<file path="config.mk">
export PLATFORM = ihp-sg13g2
export DESIGN_NAME = booth_mac_accumulator
export DESIGN_NICKNAME = d
export VERILOG_FILES = /design/src/rtl/booth_mac_accumulator.sv
export SDC_FILE = /design/constraint.sdc
export NUM_CORES = 1
export LEC_CHECK = 0
export BUFFER_PORTS_ARGS = -buffer_cell sg13g2_buf_2
export CORE_MARGIN = 18
export CORE_UTILIZATION = 40
export CTS_CLUSTER_DIAMETER = 80
export DETAILED_ROUTE_END_ITERATION = 12
export SLEW_MARGIN = 10
export SYNTH_ARGS = -nofsm -noshare
export SYNTH_HDL_FRONTEND = slang
export SYNTH_SLANG_ARGS = --single-unit
</file>
<file path="constraint.sdc">
create_clock -name clk -period 4.26 [get_ports clk]
set_input_delay 0.639 -clock clk [delete_from_list [all_inputs] [get_ports clk]]
set_output_delay 0.639 -clock clk [all_outputs]
set_load 0.02 [all_outputs]
</file>
<file path="src/rtl/booth_mac_accumulator.sv">
// Dot-product / MAC engine that sits behind the fixed-latency Booth multiplier.
// Issues a burst of operand pairs, tracks them through the multiplier pipeline and saturates the running sum.
module booth_mac_accumulator #(
  parameter int MUL_LAT = 2,
  parameter int ACC_W   = 40,
  parameter int LEN_W   = 8
) (
  input  logic             clk,
  input  logic             rst_n,
  input  logic             start,
  input  logic [LEN_W-1:0] len,
  input  logic             op_valid,
  output logic             op_ready,
  input  logic [31:0]      product,
  output logic [ACC_W-1:0] acc_out,
  output logic             acc_valid,
  output logic             busy,
  output logic             overflow
);

  typedef enum logic [1:0] {
    IDLE,
    ISSUE,
    DRAIN,
    DONE
  } state_t;

  localparam logic [LEN_W-1:0] ONE     = LEN_W'(1);
  localparam logic [ACC_W-1:0] ACC_MAX = {1'b0, {(ACC_W-1){1'b1}}};
  localparam logic [ACC_W-1:0] ACC_MIN = {1'b1, {(ACC_W-1){1'b0}}};

  state_t             state_q, state_d;
  logic [LEN_W-1:0]   len_q, len_d;
  logic [LEN_W-1:0]   issued_q, issued_d;
  logic [LEN_W-1:0]   received_q, received_d;
  logic [MUL_LAT-1:0] dly_q, dly_d;
  logic [ACC_W-1:0]   acc_q, acc_d;
  logic               ovf_q, ovf_d;

  logic               handshake;
  logic               tap_hit;
  logic               last_hit;
  logic [ACC_W:0]     sum;

  assign op_ready  = (state_q == ISSUE) && (issued_q < len_q);
  assign handshake = op_valid && op_ready;
  assign tap_hit   = dly_q[MUL_LAT-1] && ((state_q == ISSUE) || (state_q == DRAIN));
  assign last_hit  = tap_hit && ((received_q + ONE) == len_q);

  // One guard bit above the accumulator exposes overflow in either direction.
  assign sum = {acc_q[ACC_W-1], acc_q} + {{(ACC_W+1-32){product[31]}}, product};

  assign acc_out   = acc_q;
  assign overflow  = ovf_q;
  assign busy      = (state_q != IDLE);
  assign acc_valid = (state_q == DONE);

  always_comb begin
    state_d    = state_q;
    len_d      = len_q;
    issued_d   = issued_q;
    received_d = received_q;
    acc_d      = acc_q;
    ovf_d      = ovf_q;
    dly_d      = MUL_LAT'({dly_q, handshake});

    case (state_q)
      IDLE: begin
        if (start) begin
          len_d      = len;
          acc_d      = '0;
          ovf_d      = 1'b0;
          issued_d   = '0;
          received_d = '0;
          state_d    = (len == '0) ? DONE : ISSUE;
        end
      end
      ISSUE: begin
        if (handshake) begin
          issued_d = issued_q + ONE;
          if ((issued_q + ONE) == len_q) begin
            state_d = DRAIN;
          end
        end
      end
      DRAIN: begin
        state_d = state_q;
      end
      DONE: begin
        state_d = IDLE;
      end
      default: begin
        state_d = IDLE;
      end
    endcase

    // A product arriving on the tap overrides the issue transition so the final hit always lands in DONE.
    if (tap_hit) begin
      received_d = received_q + ONE;
      if (sum[ACC_W] != sum[ACC_W-1]) begin
        ovf_d = 1'b1;
        acc_d = sum[ACC_W] ? ACC_MIN : ACC_MAX;
      end else begin
        acc_d = sum[ACC_W-1:0];
      end
      if (last_hit) begin
        state_d = DONE;
      end
    end
  end

  always_ff @(posedge clk or negedge rst_n) begin
    if (!rst_n) begin
      state_q    <= IDLE;
      len_q      <= '0;
      issued_q   <= '0;
      received_q <= '0;
      dly_q      <= '0;
      acc_q      <= '0;
      ovf_q      <= 1'b0;
    end else begin
      state_q    <= state_d;
      len_q      <= len_d;
      issued_q   <= issued_d;
      received_q <= received_d;
      dly_q      <= dly_d;
      acc_q      <= acc_d;
      ovf_q      <= ovf_d;
    end
  end

endmodule

</file>
<file path="ihp-sg13g2_excerpts/config.mk">
# From ihp-sg13g2/config.mk (excerpt)
# A value set with ?= is a default, which the design's own settings replace.
export DONT_USE_CELLS += \
sg13g2_lgcp_1 \
sg13g2_sighold \
sg13g2_slgcp_1 \
sg13g2_dfrbp_2
export MIN_ROUTING_LAYER    ?= Metal2
export MAX_ROUTING_LAYER    ?= Metal5
</file>
<file path="ihp-sg13g2_excerpts/tech.lef">
# From ihp-sg13g2/lef/sg13g2_tech.lef (excerpt)
LAYER Metal2
  TYPE ROUTING ;
  DIRECTION VERTICAL ;
  PITCH 0.48 ;
  WIDTH 0.20 ;
END Metal2
LAYER Metal3
  TYPE ROUTING ;
  DIRECTION HORIZONTAL ;
  PITCH 0.42 ;
  WIDTH 0.20 ;
END Metal3
LAYER Metal4
  TYPE ROUTING ;
  DIRECTION VERTICAL ;
  PITCH 0.48 ;
  WIDTH 0.20 ;
END Metal4
LAYER Metal5
  TYPE ROUTING ;
  DIRECTION HORIZONTAL ;
  PITCH 0.42 ;
  WIDTH 0.20 ;
END Metal5
# From ihp-sg13g2/lef/sg13g2_stdcell.lef (excerpt)
SITE CoreSite
  CLASS CORE ;
  SIZE 0.48 BY 3.78 ;
END CoreSite
</file>
<file path="ihp-sg13g2_excerpts/setRC.tcl">
# From ihp-sg13g2/setRC.tcl (excerpt)
# Resistance in kohm and capacitance in pF, per um of wire. Final timing uses extracted values instead.
set_layer_rc -layer Metal2 -resistance 2.53519E-03 -capacitance 1.69121E-04
set_layer_rc -layer Metal3 -resistance 1.54329E-03 -capacitance 1.82832E-04
set_layer_rc -layer Metal4 -resistance 6.31424E-04 -capacitance 1.66454E-04
set_layer_rc -layer Metal5 -resistance 6.84051E-04 -capacitance 8.57431E-05
set_wire_rc -signal -resistance 2.07259E-03 -capacitance 1.73072E-04
set_wire_rc -clock -resistance 2.48603E-03 -capacitance 1.44812E-04
</file>
<file path="ihp-sg13g2_excerpts/cells.lib">
/* Excerpt of the cell library that the flow read, with its values unchanged. It holds, for a
   selection of cell families, the type with the most instances after synthesis of the first run.
   Some cells of the worst setup path after synthesis of the first run are included. Delay tables
   are given for some arcs of that path, cut to the rows and columns near its slews and loads. Where
   several tables fit an arc's edges, the slowest sets its delay; tables that set no delay on this
   path are left out. The other tables are samples, cut to their first index points. Other cells,
   attributes and tables are omitted. */
/* ihp-sg13g2/lib/sg13g2_stdcell_typ_1p20V_25C.lib */
library (sg13g2_stdcell_typ_1p20V_25C) {
  delay_model : table_lookup;
  capacitive_load_unit (1,pf);
  leakage_power_unit : "1pW";
  time_unit : "1ns";
  voltage_unit : "1V";
  nom_temperature : 25;
  nom_voltage : 1.2;
  operating_conditions (sg13g2_stdcell_typ_1p20V_25C) {
    process : 1;
    temperature : 25;
    voltage : 1.2;
  }
  lu_table_template (TIMING_DELAY_7x7ds1) {
    variable_1 : input_net_transition;
    variable_2 : total_output_net_capacitance;
  }
  power_lut_template (passive_POWER_7x1ds1) {
    variable_1 : input_transition_time;
  }
  cell (sg13g2_a21o_2) {
    area : 14.5152;
    pin (X) {
      direction : "output";
      function : "((A1*A2)+B1)";
      timing () {
        related_pin : "A1";
        timing_sense : positive_unate;
        timing_type : combinational;
        when : "!B1";
        cell_fall (TIMING_DELAY_7x7ds1) {
          index_1 ("0.0186, 0.0966, 0.174");
          index_2 ("0.001, 0.0468");
          values ( \
            "0.116168, 0.192407", \
            "0.146876, 0.22352", \
            "0.169711, 0.247857" \
          );
        }
      }
      timing () {
        related_pin : "A2";
        timing_sense : positive_unate;
        timing_type : combinational;
        when : "!B1";
        cell_fall (TIMING_DELAY_7x7ds1) {
          index_1 ("0.0186, 0.0966");
          index_2 ("0.001, 0.0468");
          values ( \
            "0.125686, 0.20309", \
            "0.157745, 0.235208" \
          );
        }
      }
    }
    pin (A1) {
      direction : "input";
      capacitance : 0.00289873;
      rise_capacitance : 0.00286464;
      fall_capacitance : 0.00293283;
    }
    pin (A2) {
      direction : "input";
      capacitance : 0.00289238;
      rise_capacitance : 0.00291945;
      fall_capacitance : 0.00286531;
    }
    pin (B1) {
      direction : "input";
      capacitance : 0.00274853;
      rise_capacitance : 0.00279527;
      fall_capacitance : 0.00270179;
    }
  }
  cell (sg13g2_a21oi_1) {
    area : 9.072;
    cell_leakage_power : 114.477;
    pin (Y) {
      direction : "output";
      function : "!((A1*A2)+B1)";
    }
    pin (A1) {
      direction : "input";
      capacitance : 0.00301392;
      rise_capacitance : 0.00298592;
      fall_capacitance : 0.00304192;
    }
    pin (A2) {
      direction : "input";
      capacitance : 0.00304949;
      rise_capacitance : 0.00309582;
      fall_capacitance : 0.00300316;
    }
    pin (B1) {
      direction : "input";
      capacitance : 0.00287829;
      rise_capacitance : 0.0029488;
      fall_capacitance : 0.00280779;
    }
  }
  cell (sg13g2_buf_1) {
    area : 7.2576;
    cell_leakage_power : 110.317;
    pin (X) {
      direction : "output";
      function : "A";
    }
    pin (A) {
      direction : "input";
      capacitance : 0.00226339;
      rise_capacitance : 0.00229273;
      fall_capacitance : 0.00223405;
    }
  }
  cell (sg13g2_buf_2) {
    area : 9.072;
    pin (X) {
      direction : "output";
      function : "A";
      timing () {
        related_pin : "A";
        timing_sense : positive_unate;
        timing_type : combinational;
        cell_rise (TIMING_DELAY_7x7ds1) {
          index_1 ("0.0966, 0.174");
          index_2 ("0.001, 0.0468, 0.078");
          values ( \
            "0.0935084, 0.164723, 0.20844", \
            "0.117733, 0.190429, 0.234213" \
          );
        }
      }
    }
    pin (A) {
      direction : "input";
      capacitance : 0.00261926;
      rise_capacitance : 0.002663;
      fall_capacitance : 0.00257552;
    }
  }
  cell (sg13g2_dfrbpq_1) {
    area : 48.9888;
    cell_leakage_power : 510.516;
    pin (Q) {
      direction : "output";
      function : "IQ";
    }
    pin (CLK) {
      direction : "input";
      capacitance : 0.00276968;
      rise_capacitance : 0.00296935;
      fall_capacitance : 0.00253673;
      internal_power () {
        rise_power (passive_POWER_7x1ds1) {
          index_1 ("0.0186, 0.0966, 0.174");
          values ( \
            "0.0110468, 0.0106605, 0.0106869" \
          );
        }
      }
    }
    pin (D) {
      direction : "input";
      capacitance : 0.00141962;
      rise_capacitance : 0.00140953;
      fall_capacitance : 0.00142972;
    }
    pin (RESET_B) {
      direction : "input";
      capacitance : 0.00508666;
      rise_capacitance : 0.00509659;
      fall_capacitance : 0.00507838;
    }
    ff (IQ,IQN) {
      clear : "RESET_B'";
      clocked_on : "CLK";
      next_state : "D";
    }
  }
  cell (sg13g2_mux2_1) {
    area : 18.144;
    pin (X) {
      direction : "output";
      function : "(!S*A0)+(S*A1)";
      timing () {
        related_pin : "S";
        timing_sense : positive_unate;
        timing_type : combinational;
        when : "(!A0 * A1)";
        cell_fall (TIMING_DELAY_7x7ds1) {
          index_1 ("0.0186, 0.0966, 0.174");
          index_2 ("0.001, 0.0234");
          values ( \
            "0.108231, 0.174103", \
            "0.13872, 0.20482", \
            "0.160688, 0.228133" \
          );
        }
      }
      timing () {
        related_pin : "S";
        timing_sense : negative_unate;
        timing_type : combinational;
        when : "(A0 * !A1)";
        cell_fall (TIMING_DELAY_7x7ds1) {
          index_1 ("0.0186, 0.0966, 0.174");
          index_2 ("0.001, 0.0234");
          values ( \
            "0.138607, 0.204684", \
            "0.171992, 0.237997", \
            "0.193266, 0.259153" \
          );
        }
      }
    }
    pin (A0) {
      direction : "input";
      capacitance : 0.00278055;
      rise_capacitance : 0.00282301;
      fall_capacitance : 0.00273808;
    }
    pin (A1) {
      direction : "input";
      capacitance : 0.00288461;
      rise_capacitance : 0.0029269;
      fall_capacitance : 0.00284232;
    }
    pin (S) {
      direction : "input";
      capacitance : 0.00505031;
      rise_capacitance : 0.00509659;
      fall_capacitance : 0.00500403;
    }
  }
  cell (sg13g2_nand2_1) {
    area : 7.2576;
    cell_leakage_power : 81.2456;
    pin (Y) {
      direction : "output";
      function : "!(A*B)";
    }
    pin (A) {
      direction : "input";
      capacitance : 0.00288593;
      rise_capacitance : 0.00292764;
      fall_capacitance : 0.00284422;
    }
    pin (B) {
      direction : "input";
      capacitance : 0.00297812;
      rise_capacitance : 0.00309603;
      fall_capacitance : 0.0028602;
    }
  }
  cell (sg13g2_nand2b_1) {
    area : 9.072;
    pin (Y) {
      direction : "output";
      function : "!(!A_N*B)";
      timing () {
        related_pin : "A_N";
        timing_sense : positive_unate;
        timing_type : combinational;
        cell_rise (TIMING_DELAY_7x7ds1) {
          index_1 ("0.0186, 0.0966");
          index_2 ("0.001, 0.0234");
          values ( \
            "0.0520899, 0.117563", \
            "0.0854411, 0.151485" \
          );
        }
      }
    }
    pin (A_N) {
      direction : "input";
      capacitance : 0.00224218;
      rise_capacitance : 0.0022721;
      fall_capacitance : 0.00221226;
    }
    pin (B) {
      direction : "input";
      capacitance : 0.00302537;
      rise_capacitance : 0.00314371;
      fall_capacitance : 0.00290704;
    }
  }
  cell (sg13g2_nor3_1) {
    area : 9.072;
    pin (Y) {
      direction : "output";
      function : "!(A+B+C)";
      timing () {
        related_pin : "B";
        timing_sense : negative_unate;
        timing_type : combinational;
        cell_rise (TIMING_DELAY_7x7ds1) {
          index_1 ("0.0186, 0.0966");
          index_2 ("0.001, 0.0234");
          values ( \
            "0.0713288, 0.270165", \
            "0.0964829, 0.298894" \
          );
        }
      }
    }
    pin (A) {
      direction : "input";
      capacitance : 0.00301098;
      rise_capacitance : 0.00297013;
      fall_capacitance : 0.00305182;
    }
    pin (B) {
      direction : "input";
      capacitance : 0.00302226;
      rise_capacitance : 0.00301265;
      fall_capacitance : 0.00303188;
    }
    pin (C) {
      direction : "input";
      capacitance : 0.00289876;
      rise_capacitance : 0.00297618;
      fall_capacitance : 0.00282134;
    }
  }
  cell (sg13g2_o21ai_1) {
    area : 9.072;
    cell_leakage_power : 126.64;
    pin (Y) {
      direction : "output";
      function : "!((A1+A2)*B1)";
    }
    pin (A1) {
      direction : "input";
      capacitance : 0.00337155;
      rise_capacitance : 0.00346418;
      fall_capacitance : 0.00327892;
    }
    pin (A2) {
      direction : "input";
      capacitance : 0.0033406;
      rise_capacitance : 0.00352754;
      fall_capacitance : 0.00315366;
    }
    pin (B1) {
      direction : "input";
      capacitance : 0.00320963;
      rise_capacitance : 0.00329962;
      fall_capacitance : 0.00311964;
    }
  }
  cell (sg13g2_or3_2) {
    area : 14.5152;
    pin (X) {
      direction : "output";
      function : "(A+B+C)";
      timing () {
        related_pin : "B";
        timing_sense : positive_unate;
        timing_type : combinational;
        cell_fall (TIMING_DELAY_7x7ds1) {
          index_1 ("0.0966, 0.174");
          index_2 ("0.001, 0.0468");
          values ( \
            "0.19095, 0.282222", \
            "0.214567, 0.306466" \
          );
        }
      }
    }
    pin (A) {
      direction : "input";
      capacitance : 0.00258569;
      rise_capacitance : 0.00259398;
      fall_capacitance : 0.00257739;
    }
    pin (B) {
      direction : "input";
      capacitance : 0.00252154;
      rise_capacitance : 0.00255633;
      fall_capacitance : 0.00248675;
    }
    pin (C) {
      direction : "input";
      capacitance : 0.00239671;
      rise_capacitance : 0.002495;
      fall_capacitance : 0.00229842;
    }
  }
}
</file>
Use of the excerpt's cells after synthesis of the first run:

Instances and area
* o21ai_1: count 89, total area 807.4 sq um
* buf_1: count 73, total area 529.8 sq um
* a21oi_1: count 70, total area 635.0 sq um
* dfrbpq_1: count 69, total area 3380.2 sq um
* nand2_1: count 69, total area 500.8 sq um
* nor3_1: count 32, total area 290.3 sq um
* mux2_1: count 23, total area 417.3 sq um
* buf_2: count 17, total area 154.2 sq um
* nand2b_1: count 17, total area 154.2 sq um
* a21o_2: count 2, total area 29.0 sq um
* or3_2: count 1, total area 14.5 sq um
* other types (22): count 377, total area 3989.3 sq um
* all cells: count 839, total area 10902.1 sq um

Slew, load and delay along the worst setup path after synthesis of the first run:

Ideal clock, no wire load.

* kind: input -> register
* input arrival: 0.6390 ns

Arcs
* buf_2: arc A -> X, transitions fall -> fall, slew at the input 0.0000 ns, fanout 6, load 0.0208 pF, arc delay 0.0788 ns, arrival at the output 0.7178 ns
* nor3_1: arc B -> Y, transitions fall -> rise, slew at the input 0.0439 ns, fanout 1, load 0.0023 pF, arc delay 0.0908 ns, arrival at the output 0.8086 ns
* nand2b_1: arc A_N -> Y, transitions rise -> rise, slew at the input 0.0746 ns, fanout 2, load 0.0062 pF, arc delay 0.0912 ns, arrival at the output 0.8998 ns
* a221oi_1: arc B2 -> Y, transitions rise -> fall, slew at the input 0.0392 ns, fanout 4, load 0.0113 pF, arc delay 0.1023 ns, arrival at the output 1.0022 ns
* or3_2: arc B -> X, transitions fall -> fall, slew at the input 0.1188 ns, fanout 4, load 0.0117 pF, arc delay 0.2191 ns, arrival at the output 1.2212 ns
* a21o_2: arc A1 -> X, transitions fall -> fall, slew at the input 0.0550 ns, fanout 2, load 0.0056 pF, arc delay 0.1382 ns, arrival at the output 1.3595 ns
* a21o_2: arc A2 -> X, transitions fall -> fall, slew at the input 0.0353 ns, fanout 3, load 0.0112 pF, arc delay 0.1497 ns, arrival at the output 1.5092 ns
* a22oi_1: arc B2 -> Y, transitions fall -> rise, slew at the input 0.0430 ns, fanout 2, load 0.0084 pF, arc delay 0.1019 ns, arrival at the output 1.6111 ns
* buf_2: arc A -> X, transitions rise -> rise, slew at the input 0.1121 ns, fanout 10, load 0.0474 pF, arc delay 0.1707 ns, arrival at the output 1.7818 ns
* mux2_1: arc S -> X, transitions rise -> fall, slew at the input 0.1058 ns, fanout 1, load 0.0050 pF, arc delay 0.1863 ns, arrival at the output 1.9681 ns
* mux2_1: arc S -> X, transitions fall -> fall, slew at the input 0.0415 ns, fanout 1, load 0.0022 pF, arc delay 0.1208 ns, arrival at the output 2.0888 ns
* nand2b_1: arc A_N -> Y, transitions fall -> fall, slew at the input 0.0336 ns, fanout 1, load 0.0014 pF, arc delay 0.0707 ns, arrival at the output 2.1595 ns

* data arrival time: 2.1595 ns
* data required time: 4.1393 ns
* slack: 1.9797 ns

==> results.cfg, run 1 <==
[routing]
wl_metal3_um = 10400
vias = 5891
drtAntennaViolNets = 0
wl_metal2_um = 12400
remaining_drc_errors = 0
wl_per_cell_um = 25.7
dr.pass1.iters = 4
via_per_inst = 6.46
metal4_length_um = 609
drt_iter0_drc = 278
drt_wl_total_um = 23400

[synthesis]
yosysUniqueCellTypes = 33
ys_ff_latch = 69
synth.cells.most_frequent = o21ai_1 (89), buf_1 (73), a21oi_1 (70)
yosysSeqAreaShare_pct = 31.0
syn_inst = 839
synth_warnings = 1
synth_area_per_cell_um2 = 13.0
synth_area_leaders = dfrbpq_1 (31%), o21ai_1 (7.4%), a21oi_1 (5.8%)
synth_area_leader_cell = dfrbpq_1
post-synth-top-area-fraction_pct = 31.0
synth_area_mm2 = 0.0109
synth_ff_type = dfrbpq_1
syn_nets = 883
yosys.cell_count.top_type = o21ai_1

[worst_setup_path]
critPathKind = in2reg
path_max_fanout = 8
critPathLaunchType = input port
crit_slowest_cell = a221oi_1
cpPeakStageDelay_ns = 0.33
crit_required_ns = 4.42
critPathCaptureType = register
path_cells = buf_2 > a21o_1 > a21oi_2 > a221oi_1 > or3_2 > a21o_2 > a21o_2 > a22oi_1 > nor4_2 > buf_1 > buf_1 > a21oi_1 > o21ai_1
cp.arrival_ns = 2.70

[floorplanning]
fp.dieH_um = 201
fp.dieW_um = 201
initial_core_util_pct = 40.7
n_tap_cell = 0
pin_count = 88
die_area_mm2 = 0.0404
rows = 43
core_area_mm2 = 0.0268

[cts]
htreeDepth = 4
cts_tree = done
cts-buffers-inserted = 17
insertion_delay_ns = 0.29
cts_hold_buf = 0
cts_sinks = 69
clock-root-buffer = buf_8
cts.path.max_buffers = 2
post_cts_resized = 0
cts_setup_buffers = 0
cts.clk_slew.worst_paths_ns = 0.03

[timing]
finalHoldViolCount = 0
drv_fanout = 1
fin_crit_sh_pct = 59.6
setup_viol = 0
tns_ns = 0
max-slew-margin-rel_pct = 83.4
finalClockSkew_ns = 0.00430
worst_slew_pin_slew_ns = 0.415
final.setup.worst_slack_ns = 1.72
slew_violations = 0
finalCriticalPeriod_ns = 2.54
rsz0062_at_grt = no
fmax_mhz = 394

[global_routing]
grt_usage_pct = 7.88
grt.overflow.total = 0
antenna_found_initial = 0
grt_pass1_wl_um = 37600
grt_pass1_vias = 5948
grt_max_degree = 17

[placed_design]
dp_hpwl_um = 18400
dpl_cell_area_mm2 = 0.0113
pre_cts_slack_ns = 1.42
place.gp.congestion = 0.495
portBuffers = 87

[power_and_ir_drop]
netSwitchingPower_mw = 1.54
p_clk_share_pct = 19.4
power_density_mw_per_mm2 = 344
peakVddDrop_v = 0.0127
switching_share_pct = 36.8
seq_power_share_pct = 36.5
power.leakage_nw = 970
combinationalPowerShare_pct = 44.2
p_int_mw = 2.64

[job]
drv_cap = 0

[cells_and_area]
diodes = 0
areaGrowthSynthToFinish_pct = 11.4
final_area_mm2 = 0.0121
final_net_count = 947
drive_gt1_share_pct = 12.4

[run_status]
violations = max-fanout violations
status = finished, violations left

[min_path]
hp-class = reg2reg
-- metal layers --
layer	part of all wire, %	vias up	track usage (%)
Metal2	53	2710	19.5
Metal5	0	-	0
Metal3	44	115	12.6
Metal1	-	3066	-
Metal4	2.6	0	0.131
-- critical path, delay by kind of cell --
| kind | cells | cell delay (ns) |
|---|---|---|
| AO/OA/AOI/OAI | 8 | 1.11 |
| buffers and inverters | 3 | 0.48 |
| AND/OR/NAND/NOR | 2 | 0.45 |
-- power groups by stage --
stage	Sequential, mW	Clock, mW	Combinational [mW]
floorplan	1.46	0	1.45
global placement	1.53	0	1.82
detailed placement	1.54	0	1.84
CTS	1.53	0.821	1.85
global route	1.57	0.849	2.06
finish	1.52	0.810	1.85
-- registers in the layout, summed over array words and instances (netlist names) --
signal,flops
acc_out,40
issued_q,8
dly_q,2
state_q,2
overflow,1
received_q,8
len_q,8
-- cells by family after synthesis --
group | count (synthesis) | share of synthesized area (%)
simple gates | 347 | 28.8
mux | 23 | 3.83
flops | 69 | 31.0
buf+inv | 123 | 8.17
xor+xnor | 69 | 9.19
compound gates | 208 | 19.0
-- metrics by stage --
| stage | hold WS (ns) | power, mW | instances | utilization, % |
|---|---|---|---|---|
| floorplan | 0.184 | 2.91 | 839 | - |
| global placement | 0.185 | 3.35 | 884 | 42.3 |
| detailed placement | 0.187 | 3.37 | 884 | 42.3 |
| CTS | 0.204 | 4.20 | 912 | 45.4 |
| global route | 0.204 | 4.48 | 912 | 45.4 |
| finish | 0.197 | 4.18 | 912 | 45.4 |
-- cell type report --
| type | count | area, um^2 |
|---|---|---|
| Clock buffer | 17 | 749 |
| Multi-Input combinational cell | 647 | 6630 |
| Inverter | 31 | 169 |
| Timing Repair Buffer | 137 | 1150 |
| Clock inverter | 11 | 59.9 |
| Sequential cell | 69 | 3380 |
| Fill cell | 1681 | 14600 |
-- final timing paths --
path                             from          end  slack, ns  depth (start not counted)
min in group asynchronous       rst_n  issued_q[3]       0.55                          1
hold / removal               dly_q[0]     dly_q[1]       0.20                          0
setup / recovery           product[0]   acc_out[2]       1.72                         13
hold reg to reg              dly_q[0]     dly_q[1]       0.20                          0
setup reg to reg           acc_out[0]   acc_out[2]       1.88                         12
max in group asynchronous       rst_n  acc_out[28]       2.94                          4
-- placed cells by master (no fill, tap or decap), types with 16 or more instances in the layout --
master | Yosys | routed
o21ai_1 | 89 | 89
buf_2 | 17 | 87
a21oi_1 | 70 | 70
nand2_1 | 69 | 69
dfrbpq_1 | 69 | 69
nand3_1 | 55 | 55
buf_1 | 73 | 50
nor2_1 | 48 | 48
inv_1 | 31 | 42
xnor2_1 | 37 | 37
nor3_1 | 32 | 32
xor2_1 | 32 | 32
and2_1 | 30 | 30
or2_1 | 27 | 27
mux2_1 | 23 | 23
nand3b_1 | 18 | 18
nand2b_1 | 17 | 17
a22oi_1 | 16 | 16
buf_16 | 0 | 16
Note: power is estimated with default switching activity, not from simulation.
==> run 2: changes to the inputs <==
clock period = 2.5 ns   (was 4.26 ns; I/O delays follow)
==> run 2 against run 1 <==
The run still ends with max-fanout violations unresolved. Count of clock-buffer cells in the layout stayed put. Critical path depth is 1 lower. First-iteration DRC count is 1.8% higher. Critical path type is now reg2reg. Largest power group unchanged.
==> results.cfg, run 2 (synthesis gave the netlist of run 1 again) <==
[job]
drv_cap = 0

[routing]
metal4_length_um = 593
vias = 5798
dr.pass1.iters = 4
dr.max_layer_used = Metal4
drtAntennaViolNets = 0
via_per_inst = 6.30
drt_wl_total_um = 23500
wl_metal3_um = 10600
wl_per_cell_um = 25.5
wl_metal2_um = 12300
remaining_drc_errors = 0
drt_iter0_drc = 283

[worst_setup_path]
cp.arrival_ns = 2.32
path_max_fanout = 8
crit_required_ns = 2.67
critPathCaptureType = register
critPathLaunchType = register
critPathKind = reg2reg

[run_status]
violations = max-fanout violations
status = finished, violations left

[timing]
max-slew-margin-rel_pct = 86.6
worst_slew_pin_slew_ns = 0.337
drv_fanout = 1
setup_viol = 0
rsz0062_at_grt = no
fmax_mhz = 465
fin_crit_sh_pct = 86.0
slew_violations = 0
tns_ns = 0
final.setup.worst_slack_ns = 0.351
finalHoldViolCount = 0
finalClockSkew_ns = 0.00335
hold_slack_ns = 0.197
finalCriticalPeriod_ns = 2.15

[global_routing]
grt_pass1_vias = 5892
grt.overflow.total = 0
antenna_found_initial = 0
grt_usage_pct = 7.87
grt_max_degree = 17
grt_pass1_wl_um = 37400

[cells_and_area]
final_util_pct = 45.6
diodes = 0
layout_common_cells = buf_2 (90), o21ai_1 (89), a21oi_1 (70), nand2_1 (69), dfrbpq_1 (69)
stdcell_count = 920
largest_reg_flops = 40
drive_gt1_share_pct = 12.6
final_net_count = 955
areaGrowthSynthToFinish_pct = 11.9
final_area_mm2 = 0.0122
layout_commonest_cell = buf_2

[power_and_ir_drop]
power.leakage_nw = 967
seq_power_share_pct = 36.7
switching_share_pct = 36.5
peakVddDrop_v = 0.0155
p_int_mw = 4.52
netSwitchingPower_mw = 2.60
p_total_mw = 7.12
p_clk_share_pct = 19.4
combinationalPowerShare_pct = 44.0
power_density_mw_per_mm2 = 583

[floorplanning]
initial_core_util_pct = 40.7
pin_count = 88
fp.dieW_um = 201
n_tap_cell = 0
fp.dieH_um = 201
die_area_mm2 = 0.0404
rows = 43
core_area_mm2 = 0.0268

[placed_design]
pre_cts_slack_ns = 0.164
place.gp.congestion = 0.504
dp_cells = 892
dp_hpwl_um = 18600
portBuffers = 87
dpl_cell_area_mm2 = 0.0114

[cts]
clock-root-buffer = buf_8
cts_sinks = 69
post_cts_resized = 0
cts-buffers-inserted = 17
htreeDepth = 4
cts_setup_buffers = 0
cts_tree = done
cts_hold_buf = 0
cts.path.max_buffers = 2
insertion_delay_ns = 0.29
cts.clk_slew.worst_paths_ns = 0.03

[min_path]
hp-class = reg2reg
[run 2: cell count changes in the layout (fill, tap and decap cells not counted), sizes merged]
cell  change
buf       +8
[run 2: power groups by stage]
stage / clock [mW] / combinational, mW / sequential [mW]
after floorplan: 0 / 2.47 / 2.48
after global placement: 0 / 3.09 / 2.62
after detailed placement: 0 / 3.12 / 2.63
after CTS: 1.40 / 3.14 / 2.62
after global routing: 1.45 / 3.50 / 2.68
final: 1.38 / 3.13 / 2.61
[run 2: final timing paths]
path	from	end	slack [ns]	depth (start not counted)
max	acc_out[0]	acc_out[32]	0.35	12
min	dly_q[0]	dly_q[1]	0.20	0
max reg2reg	acc_out[0]	acc_out[32]	0.35	12
min reg2reg	dly_q[0]	dly_q[1]	0.20	0
max in group asynchronous	rst_n	issued_q[7]	1.58	3
min in group asynchronous	rst_n	issued_q[3]	0.34	1
[run 2: worst max-delay path, stage by stage, from the launching register on]
cell      delay [ns]
dfrbpq_1        0.22
a21o_1          0.15
a21oi_2         0.12
a221oi_1        0.13
or3_2           0.23
a21o_2          0.15
a21o_2          0.16
a22oi_1         0.12
buf_1           0.22
buf_1           0.16
mux2_1          0.19
nor3_1          0.09
nand3b_1        0.09
[run 2: layout make-up]
type,count,area (um^2)
fill,1687,14600
multi-input combinational,647,6630
sequential,69,3380
timing repair buffer,145,1220
clock buffer,17,749
inverter,31,169
clock inverter,11,59.9
[run 2: routing by layer]
layer   global-route usage [%]  vias up
Metal3                    12.8       88
Metal5                       0        -
Metal4                   0.131        0
Metal2                    19.2     2613
Metal1                       -     3097
==> run 3: changes to the inputs <==
ABC_AREA = 1   (was unset)
==> run 3 against run 2 <==
The flow still finishes with violations (max-fanout violations). Via count down 7.4%. Maximum frequency decreased by 7.4%. Flip-flop and latch count stayed put. Register-to-register slack lost 0.17 ns. Synthesized area is 7.1% lower. First-iteration DRC count down 6.4%. Combinational power shrank 88%. Count of clock-buffer cells in the layout is the same. Critical endpoint is now acc_out[34].
==> results.cfg, run 3 <==
[cts]
cts-buffers-inserted = 17
cts.clk_slew.worst_paths_ns = 0.03
clock-root-buffer = buf_8
cts_sinks = 69
htreeDepth = 4
cts.path.max_buffers = 2
insertion_delay_ns = 0.30
cts_tree = done

[synthesis]
synth_warnings = 1
synth_ff_type = dfrbpq_1
yosysUniqueCellTypes = 31
ys_ff_latch = 69
post-synth-top-area-fraction_pct = 33.4
synth_area_per_cell_um2 = 12.2
synth_area_leader_cell = dfrbpq_1
synth_area_mm2 = 0.0101
syn_nets = 878
yosysSeqAreaShare_pct = 33.4
synth.cells.most_frequent = nand2_1 (214), inv_1 (105), a21oi_1 (76)
synth_area_leaders = dfrbpq_1 (33%), nand2_1 (15%), xnor2_1 (7.4%)
syn_inst = 834
yosys.cell_count.top_type = nand2_1

[worst_setup_path]
critPathKind = reg2reg
path_max_fanout = 3
critPathLaunchType = register
r2r_end = acc_out[34]
crit_family = simple AND/OR/NAND/NOR gates
r2r_slack_ns = 0.18
cp.arrival_ns = 2.48
crit_buf_inv = 2
cpMostUsedCell = nand2_2
crit_slowest_cell = dfrbpq_2
timing.rr.start = acc_out[0]
cpPeakStageDelay_ns = 0.20
crit_required_ns = 2.66
rr_worst_depth = 31
critPathCaptureType = register

[timing]
slew_violations = 0
finalClockSkew_ns = 0.00521
final.setup.worst_slack_ns = 0.180
fin_crit_sh_pct = 92.8
worst_slew_pin_slew_ns = 0.239
finalCriticalPeriod_ns = 2.32
setup_viol = 0
fmax_mhz = 431
drv_fanout = 1
max-slew-margin-rel_pct = 90.5
finalHoldViolCount = 0

[floorplanning]
core_area_mm2 = 0.0246
die_area_mm2 = 0.0381
rows = 41
pin_count = 88
fp.dieH_um = 195
fp.dieW_um = 195
n_tap_cell = 0
initial_core_util_pct = 41.2

[routing]
wl_per_cell_um = 20.5
remaining_drc_errors = 0
vias = 5370
dr.pass1.iters = 4
drt_wl_total_um = 20400
drt_iter0_drc = 265
via_per_inst = 5.40
drtAntennaViolNets = 0

[cells_and_area]
largest_reg_flops = 40
final_net_count = 1029
areaGrowthSynthToFinish_pct = 17.5
final_area_mm2 = 0.0119
diodes = 0
layout_commonest_cell = nand2_1
layout_common_cells = nand2_1 (209), inv_1 (116), buf_2 (94), a21oi_1 (76), nor2_1 (71)
drive_gt1_share_pct = 15.8

[power_and_ir_drop]
p_total_mw = 3.22
power_density_mw_per_mm2 = 270
power.leakage_nw = 845
peakVddDrop_v = 0.00372

[placed_design]
place.gp.congestion = 0.513
dpl_cell_area_mm2 = 0.0110
pre_cts_slack_ns = -0.0814
portBuffers = 87
dp_hpwl_um = 16900

[global_routing]
antenna_found_initial = 0
grt_pass1_wl_um = 32600
grt_max_degree = 17
grt_pass1_vias = 5528
grt.overflow.total = 0
grt_usage_pct = 7.24

[run_status]
violations = max-fanout violations
status = finished, violations left

[min_path]
hold_depth = 0
min_to = dly_q[1]
hp-start = dly_q[0]
hp-class = reg2reg

[job]
drv_cap = 0
## run 3: cell types whose count changed after synthesis, moves of 27 or more
cell,change
buf_1,-64
inv_1,+74
nand2_1,+145
nor3_1,-27
o21ai_1,-35
## run 3: per-stage QoR
step | cells | utilization, % | TNS, ns | hold WS, ns
after floorplan | 834 | - | 0 | 0.184
after global placement | 959 | 44.8 | -0.188 | 0.197
after detailed placement | 959 | 44.8 | -0.306 | 0.202
after CTS | 987 | 48.1 | 0 | 0.216
after global routing | 994 | 48.4 | -0.112 | 0.217
final | 994 | 48.4 | 0 | 0.206
## run 3: metal layers
metal / global-route usage (%) / vias up / wire, um / share of wire (%)
Metal1: - / 2964 / - / -
Metal2: 17.4 / 2327 / 10900 / 54
Metal3: 12.0 / 79 / 9010 / 44
Metal4: 0.127 / 0 / 463 / 2.3
Metal5: 0 / - / 0 / 0
## run 3: layout make-up
cell class	instances	area, um^2
fill	1578	12700
multi-input combinational	632	5720
sequential	69	3390
timing repair buffer	158	1410
clock buffer	17	749
inverter	107	586
clock inverter	11	59.9
## run 3: power by group
group          internal [mW]  switching, mW
registers               1.46         0.0152
logic                  0.160          0.214
clock network          0.969          0.403
total                   2.59          0.633
## run 3: cells by family after synthesis
kind of cell / after synthesis / share of synthesized area [%]
and+or+nand+nor: 424 / 33.7
AOI/OAI and AO/OA: 138 / 12.5
buffers and inverters: 133 / 10.4
xor gates and xnor gates: 69 / 9.88
DFF: 69 / 33.4
muxes: 1 / 0.179
## run 3: how the worst max path moves through the flow
stage                        to  startpoint  cells past startpoint
CTS                 acc_out[34]  acc_out[0]                     31
floorplan              overflow  product[0]                     29
global route        acc_out[34]  acc_out[0]                     31
global placement    acc_out[34]  product[0]                     32
finish              acc_out[34]  acc_out[0]                     31
detailed placement  acc_out[34]  product[0]                     32
## run 3: worst register-to-register path: cells and delay by family (launching register included)
kind                   cells  stage delay, ns
AO/OA/AOI/OAI              1            0.04
flip-flops                 1            0.20
buffers and inverters      2            0.15
AND/OR/NAND/NOR           27            1.74
XOR/XNOR                   1            0.10
## run 3: what timing repair did
| item | in CTS | in global routing |
|---|---|---|
| hold buffers | 0 | 0 |
| setup buffers | 0 | 7 |
| gates resized for setup | 0 | 9 |
| setup endpoints to repair | 0 | 39 |
